==> config.mk <==
export PLATFORM = asap7
export DESIGN_NAME = muldiv_scoreboard
export DESIGN_NICKNAME = d
export VERILOG_FILES = /design/src/rtl/muldiv_scoreboard.sv
export SDC_FILE = /design/constraint.sdc
export NUM_CORES = 1
export LEC_CHECK = 0
export ABC_AREA = 1
export BUFFER_PORTS_ARGS = -buffer_cell BUFx4_ASAP7_75t_R
export CORE_MARGIN = 1
export CORE_UTILIZATION = 40
export CORNER = BC
export CTS_CLUSTER_DIAMETER = 50
export DETAILED_ROUTE_END_ITERATION = 8
export GPL_TIMING_DRIVEN = 0
export PLACE_DENSITY = 0.78
export SLEW_MARGIN = 20
export SYNTH_ARGS = -nofsm -noshare
export SYNTH_HDL_FRONTEND = slang
export SYNTH_SLANG_ARGS = --single-unit
==> constraint.sdc <==
# times in ps, capacitances in fF
create_clock -name clk -period 170 [get_ports clk]
set_input_delay 8.5 -clock clk [delete_from_list [all_inputs] [get_ports clk]]
set_output_delay 8.5 -clock clk [all_outputs]
set_load 1 [all_outputs]
==> src/rtl/muldiv_scoreboard.sv <==
// Sequencing/scoreboard controller for a multi-cycle MUL/DIV unit: latency count,
// outstanding-destination hazard detection and register-file write-port arbitration.
module muldiv_scoreboard #(
  parameter int unsigned MUL_LAT = 3,
  parameter int unsigned DIV_LAT = 16,
  parameter int unsigned CNT_W   = 5
) (
  input  logic       clk,
  input  logic       rst,
  input  logic       StartE,
  input  logic       OpE,
  input  logic [4:0] RdE,
  input  logic [4:0] Rs1D,
  input  logic [4:0] Rs2D,
  input  logic       MulDivD,
  input  logic       RegWriteW,
  output logic       Busy,
  output logic [4:0] BusyRd,
  output logic       StallF,
  output logic       StallD,
  output logic       FlushE,
  output logic       WbEn,
  output logic [4:0] WbRd
);

  typedef enum logic [1:0] {
    S_IDLE    = 2'd0,
    S_BUSY    = 2'd1,
    S_WB_WAIT = 2'd2
  } state_e;

  state_e           state_q, state_d;
  logic [CNT_W-1:0] cnt_q, cnt_d;
  logic [4:0]       busy_rd_q, busy_rd_d;
  logic [CNT_W-1:0] lat_m1;
  logic [4:0]       pend_rd;
  logic             active;
  logic             hazard;

  assign lat_m1 = OpE ? CNT_W'(DIV_LAT - 1) : CNT_W'(MUL_LAT - 1);

  // State register
  always_ff @(posedge clk or posedge rst) begin
    if (rst) begin
      state_q   <= S_IDLE;
      cnt_q     <= '0;
      busy_rd_q <= '0;
    end else begin
      state_q   <= state_d;
      cnt_q     <= cnt_d;
      busy_rd_q <= busy_rd_d;
    end
  end

  // Next-state: a WB_WAIT exit may immediately accept a back-to-back op
  always_comb begin
    state_d   = state_q;
    cnt_d     = cnt_q;
    busy_rd_d = busy_rd_q;
    unique case (state_q)
      S_IDLE: begin
        if (StartE) begin
          state_d   = S_BUSY;
          cnt_d     = lat_m1;
          busy_rd_d = RdE;
        end
      end
      S_BUSY: begin
        if (cnt_q == '0) begin
          state_d = S_WB_WAIT;
        end else begin
          cnt_d = cnt_q - CNT_W'(1);
        end
      end
      S_WB_WAIT: begin
        if (!RegWriteW || (busy_rd_q == 5'd0)) begin
          if (StartE) begin
            state_d   = S_BUSY;
            cnt_d     = lat_m1;
            busy_rd_d = RdE;
          end else begin
            state_d = S_IDLE;
          end
        end
      end
      default: state_d = S_IDLE;
    endcase
  end

  // Outputs: forced low while reset is asserted
  always_comb begin
    Busy    = (state_q != S_IDLE);
    BusyRd  = busy_rd_q;
    WbEn    = !rst && (state_q == S_WB_WAIT) && !RegWriteW && (busy_rd_q != 5'd0);
    WbRd    = (state_q == S_WB_WAIT) ? busy_rd_q : 5'd0;
    pend_rd = StartE ? RdE : busy_rd_q;
    active  = StartE || (state_q != S_IDLE);
    hazard  = !rst && active &&
              (((pend_rd != 5'd0) && ((Rs1D == pend_rd) || (Rs2D == pend_rd))) || MulDivD);
    StallF  = hazard;
    StallD  = hazard;
    FlushE  = hazard;
  end

endmodule

==> impl_metrics.env, run 1 <==
export IMPL_die_w_um=8.53
export IMPL_peakVddDrop_v=0.0132
export IMPL_clock_latency_ps=30
export IMPL_hold_viol_final=0
export IMPL_setup_viol=13
export IMPL_final_nets=230
export IMPL_diodes=0
export IMPL_synth_seq_area_share_pct=26.7
export IMPL_grt_max_degree=13
export IMPL_violations="setup timing"
export IMPL_cap_violations=0
export IMPL_multiInputGateArea_sq_um=11.3
export IMPL_crit_arrival_ps=207
export IMPL_clkPwrFrac_pct=8.2
export IMPL_fillCellCount=220
export IMPL_slew_viol_final=0
export IMPL_cts_tree="done"
export IMPL_die_h_um=8.53
export IMPL_rsz0062_at_grt="true"
export IMPL_drtAntennaViolNets=0
export IMPL_grt_usage_pct=6.62
export IMPL_fin_crit_sh_pct=127
export IMPL_htree_num_levels=1
export IMPL_worst_slack_ps=-45.6
export IMPL_end_kind="output pin"
export IMPL_dpl_hpwl_um=282
export IMPL_final_layout_size_suffix_gt1_share_pct=39.4
export IMPL_drc=0
export IMPL_drtIter0Drc=5
export IMPL_synth_seq_cells=12
export IMPL_place_inst=239
export IMPL_final_cells=254
export IMPL_synth_avg_cell_area_sq_um=0.116
export IMPL_internal_power_uw=575
export IMPL_postSynthCellCount=147
export IMPL_core_area_sq_um=40.2
export IMPL_routedWlPerCell_um=1.37
export IMPL_crit_required_ps=162
export IMPL_io_pins=36
export IMPL_switching_share_pct=44.5
export IMPL_cts_root_buffer="BUFx2"
export IMPL_fin_worst_skew_ps=1.76
export IMPL_cp_start_kind="flop"
export IMPL_p_total_uw=1040
export IMPL_synth_cell_type_count=23
export IMPL_slew_headroom_pct=77.2
export IMPL_syn_area_sq_um=17.1
export IMPL_critical_path_max_fanout=3
export IMPL_first_pass_iters=4
export IMPL_vias=1398
export IMPL_power_switching_uw=461
export IMPL_path_clk_slew_ps=16
export IMPL_numPortBuffers=35
export IMPL_areaGrowthSynthToFinish_pct=42.6
export IMPL_cts_buffers=3
export IMPL_grt_pass1_wl_um=599
export IMPL_initial_core_util_pct=42.4
export IMPL_min_path_type="in -> async"
export IMPL_regArea_sq_um=4.55
export IMPL_routed_wl_um=347
export IMPL_cts_buffer_depth=2
export IMPL_die_area_sq_um=72.8
export IMPL_place_gp_congestion=0.496
export IMPL_p_per_area_nw_per_um2=42600
export IMPL_min_period_ps=216
export IMPL_rows=23
export IMPL_yosys_warnings=1
export IMPL_grt_pass1_vias=1406
export IMPL_comb_power_share_pct=69.9
export IMPL_pwr_share_seq_pct=21.9
export IMPL_leakage_uw=0.0140
export IMPL_grt_ovfl_total=0
export IMPL_outcome="complete, but fails checks"
export IMPL_via_per_inst=5.50
export IMPL_cts_sinks=12
export IMPL_crit_type="reg -> out"
export IMPL_tightest_slew_ps=73.0
export IMPL_clock_fmax_ghz=4.64
==> synth_stat cells <==
| master | count | area share (%) |
|---|---|---|
| AND3x4 | 1 | 1.2 |
| XNOR2x2 | 3 | 2.8 |
| AND5x1 | 1 | 0.68 |
| AOI22x1 | 1 | 0.85 |
| NOR2x1 | 21 | 11 |
| TIEHIx1 | 1 | 0.26 |
| OR4x1 | 2 | 1.2 |
| OA21x2 | 4 | 2.4 |
| AND3x1 | 7 | 3.6 |
| AO21x1 | 9 | 4.6 |
| INVx4 | 1 | 0.51 |
| DFFASRHQNx1 | 12 | 27 |
| INVx2 | 3 | 1.0 |
| OAI21x1 | 17 | 12 |
| NAND3x1 | 4 | 3.8 |
| NOR2x2 | 4 | 3.4 |
| OR2x4 | 1 | 0.68 |
| INVx1 | 22 | 5.6 |
| AOI21x1 | 5 | 3.4 |
| NAND2x1 | 20 | 10 |
| AND2x2 | 4 | 2.1 |
| BUFx2 | 2 | 0.85 |
| BUFx6f | 2 | 1.7 |
==> critical path: stages, from the launching register on <==
cell and delay [ps]:
DFFASRHQNx1 48, NOR2x1 18, BUFx3 17, OAI21x1 9, NAND2x1 9, NAND3x1 15
NOR2x1 10, OAI21x1 11, AOI21x1 11, BUFx3 15, BUFx6f 11
==> layout make-up <==
type	count	area share, %
plain buffers	4	1.92
clock buffers	4	1.62
inverters	26	5.28
multi-input cells	106	46.3
flip-flops and latches	12	18.7
well taps	46	5.52
tie cells	12	2.16
repair buffers	44	18.5
==> repair_timing <==
item / CTS / global route
endpoints found under the setup margin: 10 / 14
pin swaps: 9 / 2
resized for setup: 11 / 2
hold buffers: 1 / 0
setup buffers: 8 / 0
hold endpoints to repair: 12 / 0
cloned: 2 / 0
==> state kept, by name, summed over array words and instances, names as in the netlist <==
signal,count
state_q,2
BusyRd,5
cnt_q,5
==> power by group through the flow <==
stage               registers (uW)  logic (uW)  clock network [uW]
floorplan                      237         507                   0
global placement               244         625                   0
detailed placement             245         631                   0
CTS                            227         727                86.6
global route                   231         756                89.7
finish                         227         724                84.8
==> cell usage in the layout (no fill, tap or decap) <==
cell and count:
AND2x2 4, AND3x1 7, AND3x4 1, AND5x1 1, AO21x1 9, AOI21x1 5, AOI22x1 1, BUFx2 4
BUFx3 9, BUFx4 33, BUFx6f 5, BUFx8 1, DFFASRHQNx1 12, INVx1 18, INVx2 7, INVx4 1
NAND2x1 20, NAND3x1 4, NOR2x1 18, NOR2x2 9, OA21x2 4, OAI21x1 17, OR2x4 1, OR4x1 2
TIEHIx1 12, XNOR2x2 3
==> path summary, 6_finish.rpt <==
check,startpoint,end,slack (ps),cells after the start
min,rst,cnt_q[1]$_DFFE_PP0P_,11,3
max in group asynchronous,rst,cnt_q[2]$_DFFE_PP0P_,144,3
min reg2reg,cnt_q[4]$_DFFE_PP0P_,cnt_q[4]$_DFFE_PP0P_,37,1
min in group clk,RdE[4],BusyRd[4]$_DFFE_PP0P_,17,4
max,BusyRd[0]$_DFFE_PP0P_,StallF,-46,10
max reg2reg,BusyRd[1]$_DFFE_PP0P_,cnt_q[1]$_DFFE_PP0P_,-9,6
==> logic make-up (layout without fill, tap and decap cells) <==
family                 after synthesis  after routing  synth area share (%)
buffers and inverters               30             78                  9.74
AND/OR/NAND/NOR                     65             67                  37.6
AO/OA/AOI/OAI                       36             36                  22.9
flip-flops                          12             12                  26.7
XOR/XNOR                             3              3                  2.82
other                                1             12                 0.256
==> routing by layer <==
metal | routed length [um] | global-route usage, % | vias to the layer above
M7 | 0 | 0 | -
M6 | 0 | 0 | 0
M5 | 23 | 3.53 | 0
M4 | 34 | 1.42 | 25
M3 | 163 | 13.3 | 73
M2 | 125 | 14.1 | 723
M1 | - | - | 577
==> through the flow <==
step | worst slack (ps) | util [%] | hold slack (ps) | instance area (sq um) | setup TNS [ps]
after floorplan | -4.98 | - | 9.57 | 17.7 | -9.97
after global placement | -29.8 | 56.2 | 32.0 | 22.6 | -105
after detailed placement | -30.2 | 56.2 | 32.1 | 22.6 | -109
after CTS | -46.1 | 60.3 | 10.3 | 24.3 | -168
after global routing | -56.3 | 60.4 | 11.3 | 24.3 | -234
final | -45.6 | 60.4 | 10.9 | 24.3 | -169
Note: power is estimated with default switching activity, not from simulation.
==> inputs of run 2 (changes only) <==
- BUFFER_PORTS_ARGS: -buffer_cell BUFx4_ASAP7_75t_R -> not set
- DONT_BUFFER_PORTS: not set -> 1
- PLACE_DENSITY: 0.78 -> 0.7
==> impl_metrics.env, run 2 (synthesis gave the netlist of run 1 again) <==
export IMPL_drc=0
export IMPL_cts_tree="done"
export IMPL_peakVddDrop_v=0.0119
export IMPL_clock_latency_ps=31
export IMPL_cts_sinks=12
export IMPL_rsz0062_at_grt="true"
export IMPL_die_h_um=8.53
export IMPL_crit_arrival_ps=198
export IMPL_cts_root_buffer="BUFx2"
export IMPL_multiInputGateArea_sq_um=11.3
export IMPL_rows=23
export IMPL_diodes=0
export IMPL_routedWlPerCell_um=1.58
export IMPL_drtIter0Drc=57
export IMPL_fillCellCount=222
export IMPL_p_total_uw=975
export IMPL_grt_max_degree=13
export IMPL_place_gp_congestion=0.493
export IMPL_io_pins=36
export IMPL_dpl_hpwl_um=279
export IMPL_min_path_type="in -> reg"
export IMPL_vias=1338
export IMPL_leakage_uw=0.0115
export IMPL_finalInstanceArea_sq_um=21.3
export IMPL_clock_fmax_ghz=4.84
export IMPL_numPortBuffers=0
export IMPL_violations="setup timing"
export IMPL_fin_hold_ws_ps=6.89
export IMPL_first_pass_iters=2
export IMPL_cts_buffer_depth=2
export IMPL_die_area_sq_um=72.8
export IMPL_outcome="complete, but fails checks"
export IMPL_most_common_layout_cells="20 x INVx1, 20 x NAND2x1, 17 x NOR2x1, 17 x OAI21x1"
export IMPL_crit_required_ps=162
export IMPL_setup_viol=14
export IMPL_drtAntennaViolNets=0
export IMPL_internal_power_uw=522
export IMPL_regArea_sq_um=4.55
export IMPL_end_kind="output pin"
export IMPL_grt_pass1_wl_um=577
export IMPL_finalSetupTns_ps=-219
export IMPL_grt_usage_pct=6.46
export IMPL_placed_area_sq_um=19.0
export IMPL_path_clk_slew_ps=17
export IMPL_detailedPlace_worstSlack_ps=-17.1
export IMPL_final_nets=202
export IMPL_power_switching_uw=453
export IMPL_slew_headroom_pct=87.9
export IMPL_cap_violations=0
export IMPL_crit_type="reg -> out"
export IMPL_via_per_inst=5.92
export IMPL_final_layout_size_suffix_gt1_share_pct=29.4
export IMPL_fin_worst_skew_ps=2.16
export IMPL_cp_start_kind="flop"
export IMPL_p_per_area_nw_per_um2=45700
export IMPL_die_w_um=8.53
export IMPL_grt_pass1_vias=1339
export IMPL_grt_ovfl_total=0
export IMPL_htree_num_levels=1
export IMPL_core_area_sq_um=40.2
export IMPL_routed_wl_um=357
export IMPL_fin_crit_sh_pct=122
export IMPL_min_period_ps=207
export IMPL_critical_path_max_fanout=3
export IMPL_pwr_share_seq_pct=23.0
export IMPL_comb_power_share_pct=68.2
export IMPL_slew_viol_final=0
export IMPL_worst_slack_ps=-36.7
export IMPL_areaGrowthSynthToFinish_pct=25.0
export IMPL_cts_buffers=3
export IMPL_clkPwrFrac_pct=8.8
export IMPL_tightest_slew_ps=38.6
export IMPL_switching_share_pct=46.4
export IMPL_initial_core_util_pct=42.4
export IMPL_hold_viol_final=0
run 2: changes by cell type in the layout (fill, tap and decap cells not counted), sizes merged:
cell,before,now
BUF,52,24
run 2: cell type report:
class	count	area share (%)
Inverter	26	5.88
Buffer	4	2.19
Tap cell	46	6.29
Tie cell	12	2.46
Multi-Input combinational cell	106	53.1
Sequential cell	12	21.3
Clock buffer	4	1.85
Timing Repair Buffer	16	6.84
run 2: worst paths after layout:
check | from | to | slack [ps] | depth (start not counted)
max | BusyRd[2]$_DFFE_PP0P_ | StallF | -37 | 9
min reg2reg | cnt_q[4]$_DFFE_PP0P_ | cnt_q[4]$_DFFE_PP0P_ | 38 | 1
min in group asynchronous | rst | state_q[1]$_DFFE_PP0P_ | 7 | 4
min | OpE | cnt_q[0]$_DFFE_PP0P_ | 7 | 4
max reg2reg | BusyRd[0]$_DFFE_PP0P_ | cnt_q[1]$_DFFE_PP0P_ | -18 | 7
max in group asynchronous | rst | cnt_q[4]$_DFFE_PP0P_ | 151 | 4
run 2: worst max-delay path: stages (launching register included):
cell         delay [ps]
DFFASRHQNx1          48
INVx2                14
NOR2x2               12
NOR2x2                9
XNOR2x2              26
OAI21x1               6
NOR2x1               11
OAI21x1              12
AOI21x1              12
BUFx3                16
run 2: through the flow:
stage	utilization [%]	std cells
3_5_place_dp	47.3	204
3_3_place_gp	47.3	204
4_1_cts	52.4	224
6_report	53.0	226
2_1_floorplan	-	158
5_1_grt	53.0	226
run 2: layer usage:
| metal | routed length (um) | vias to the layer above | track usage, % |
|---|---|---|---|
| M1 | - | 521 | - |
| M2 | 115 | 709 | 13.5 |
| M3 | 167 | 89 | 12.8 |
| M4 | 49 | 19 | 1.83 |
| M5 | 25 | 0 | 3.53 |
| M6 | 0 | 0 | 0 |
| M7 | 0 | - | 0 |
run 2: what timing repair did:
action / CTS / global route
pin swaps: 14 / 2
hold buffers: 4 / 0
cloned: 2 / 0
gates resized for setup: 6 / 2
endpoints found under the hold margin: 13 / 0
setup endpoints to repair: 10 / 14
setup buffers: 10 / 2
run 2: power by group through the flow:
stage / Combinational [uW] / Sequential, uW / Clock (uW)
global route: 694 / 227 / 89.5
CTS: 654 / 224 / 86.2
finish: 665 / 224 / 86.0
global placement: 537 / 243 / 0
floorplan: 507 / 237 / 0
detailed placement: 546 / 246 / 0
==> inputs of run 3 (changes only) <==
- ABC_AREA: 1 -> not set
==> impl_metrics.env, run 3 <==
export IMPL_synth_area_leader_cell="DFFASRHQNx1"
export IMPL_cts_tree="done"
export IMPL_hold_viol_final=0
export IMPL_cp_start_kind="flop"
export IMPL_die_h_um=7.95
export IMPL_p_per_area_nw_per_um2=44000
export IMPL_regArea_sq_um=4.55
export IMPL_violations="setup timing"
export IMPL_peakVddDrop_v=0.0190
export IMPL_fin_crit_sh_pct=125
export IMPL_end_kind="output pin"
export IMPL_diodes=0
export IMPL_initial_core_util_pct=42.4
export IMPL_slew_headroom_pct=85.0
export IMPL_drtIter0Drc=43
export IMPL_synth_avg_cell_area_sq_um=0.124
export IMPL_most_common_layout_cells="15 x INVx1, 13 x AO21x1, 12 x DFFASRHQNx1, 12 x TIEHIx1, 11 x BUFx2"
export IMPL_fin_worst_skew_ps=1.68
export IMPL_critical_path_max_fanout=3
export IMPL_routed_wl_um=301
export IMPL_postSynthCellCount=114
export IMPL_grt_usage_pct=6.06
export IMPL_rows=21
export IMPL_grt_ovfl_total=0
export IMPL_fillCellCount=189
export IMPL_synth_seq_area_share_pct=32.1
export IMPL_final_cells=183
export IMPL_ys_top_cells_by_area="DFFASRHQNx1 32%, AO21x1 9.3%, XNOR2x2 6.8%, OA21x2 6.5%, NAND2x1 6.2%"
export IMPL_cts_buffers=3
export IMPL_htree_num_levels=1
export IMPL_vias=1149
export IMPL_die_w_um=7.95
export IMPL_grt_max_degree=13
export IMPL_io_pins=36
export IMPL_cts_buffer_depth=2
export IMPL_cts_sinks=12
export IMPL_finalInstanceArea_sq_um=17.7
export IMPL_worst_slack_ps=-42.2
export IMPL_finalSetupTns_ps=-327
export IMPL_place_inst=167
export IMPL_synthFlopType="DFFASRHQNx1"
export IMPL_yosys_warnings=1
export IMPL_routedWlPerCell_um=1.64
export IMPL_numPortBuffers=0
export IMPL_drtAntennaViolNets=0
export IMPL_grt_pass1_vias=1084
export IMPL_setup_viol=15
export IMPL_crit_arrival_ps=204
export IMPL_yosys_top_cells_count="15 x AO21x1, 15 x INVx1, 12 x DFFASRHQNx1"
export IMPL_areaGrowthSynthToFinish_pct=24.7
export IMPL_leakage_uw=0.00961
export IMPL_tightest_slew_ps=48.1
export IMPL_async_reset_ff_share_pct=100
export IMPL_synth_top_cell_area_share_pct=32.1
export IMPL_via_per_inst=6.28
export IMPL_synth_cell_type_count=27
export IMPL_rsz0062_at_grt="true"
export IMPL_multiInputGateArea_sq_um=8.73
export IMPL_final_common_cell="INVx1"
export IMPL_synth_seq_cells=12
export IMPL_drc=0
export IMPL_cts_root_buffer="BUFx2"
export IMPL_path_clk_slew_ps=16
export IMPL_slew_viol_final=0
export IMPL_detailedPlace_worstSlack_ps=-27.8
export IMPL_min_path_type="in -> async"
export IMPL_clock_latency_ps=29
export IMPL_first_pass_iters=2
export IMPL_placed_area_sq_um=15.9
export IMPL_syn_area_sq_um=14.2
export IMPL_p_total_uw=777
export IMPL_die_area_sq_um=63.2
export IMPL_outcome="complete, but fails checks"
export IMPL_clock_fmax_ghz=4.71
export IMPL_core_area_sq_um=33.4
export IMPL_final_layout_size_suffix_gt1_share_pct=36.9
export IMPL_cap_violations=0
export IMPL_final_nets=164
export IMPL_grt_pass1_wl_um=474
export IMPL_dpl_hpwl_um=239
export IMPL_crit_type="reg -> out"
export IMPL_min_period_ps=212
export IMPL_place_gp_congestion=0.494
export IMPL_crit_required_ps=162
## run 3: final cells by class
class / count / share of cell area [%]
Buffer: 6 / 3.14
Clock buffer: 3 / 1.24
Inverter: 15 / 3.72
Multi-Input combinational cell: 79 / 49.5
Sequential cell: 12 / 25.8
Tap cell: 42 / 6.94
Tie cell: 12 / 2.97
Timing Repair Buffer: 14 / 6.77
## run 3: path summary, 6_finish.rpt
path | startpoint | to | slack, ps | depth (start not counted)
max | BusyRd[1]$_DFFE_PP0P_ | StallF | -42 | 6
min | rst | cnt_q[1]$_DFFE_PP0P_ | 0.8 | 3
max reg2reg | BusyRd[4]$_DFFE_PP0P_ | cnt_q[3]$_DFFE_PP0P_ | -34 | 7
min reg2reg | cnt_q[4]$_DFFE_PP0P_ | cnt_q[4]$_DFFE_PP0P_ | 42 | 1
max in group asynchronous | rst | cnt_q[2]$_DFFE_PP0P_ | 157 | 3
min in group clk | RdE[4] | BusyRd[4]$_DFFE_PP0P_ | 0.9 | 2
## run 3: what timing repair did
action	CTS	global route
hold endpoints to repair	14	1
setup buffers	6	2
pin swaps	14	10
cloned	1	0
setup endpoints to repair	13	15
hold buffers	5	1
resized for setup	12	2
## run 3: stage by stage
| stage | utilization, % | hold WS [ps] |
|---|---|---|
| finish | 52.9 | 0.770 |
| global placement | 47.5 | 13.2 |
| global route | 52.9 | 0.256 |
| CTS | 52.7 | 0.959 |
| floorplan | - | 10.6 |
| detailed placement | 47.5 | 13.6 |
## run 3: where the power goes
group          internal (uW)  switching [uW]
combinational            260             239
clock                   23.9            33.7
sequential               176            45.0
## run 3: routing by layer
metal / track usage [%] / part of all wire, % / wire [um] / vias up
M1: - / - / - / 432
M2: 14.0 / 36 / 107 / 618
M3: 11.3 / 45 / 134 / 79
M4: 3.01 / 14 / 41 / 20
M5: 1.49 / 5.6 / 17 / 0
M6: 0 / 0 / 0 / 0
M7: 0 / 0 / 0 / -
## run 3: kinds of logic after synthesis
logic type                Yosys count  share of synthesized area (%)
and+or+nand+nor                    41                           28.0
AOI/OAI and AO/OA                  32                           23.4
xor gates and xnor gates            6                           6.80
DFF                                12                           32.1
buffers and inverters              22                           9.37
other                               1                          0.309
## run 3: worst max-delay path: stages (launching register included)
cell and delay, ps:
DFFASRHQNx1 50, OR2x6 22, AO21x1 13, AND4x1 22
AND5x1 28, OA31x2 24, BUFx3 14
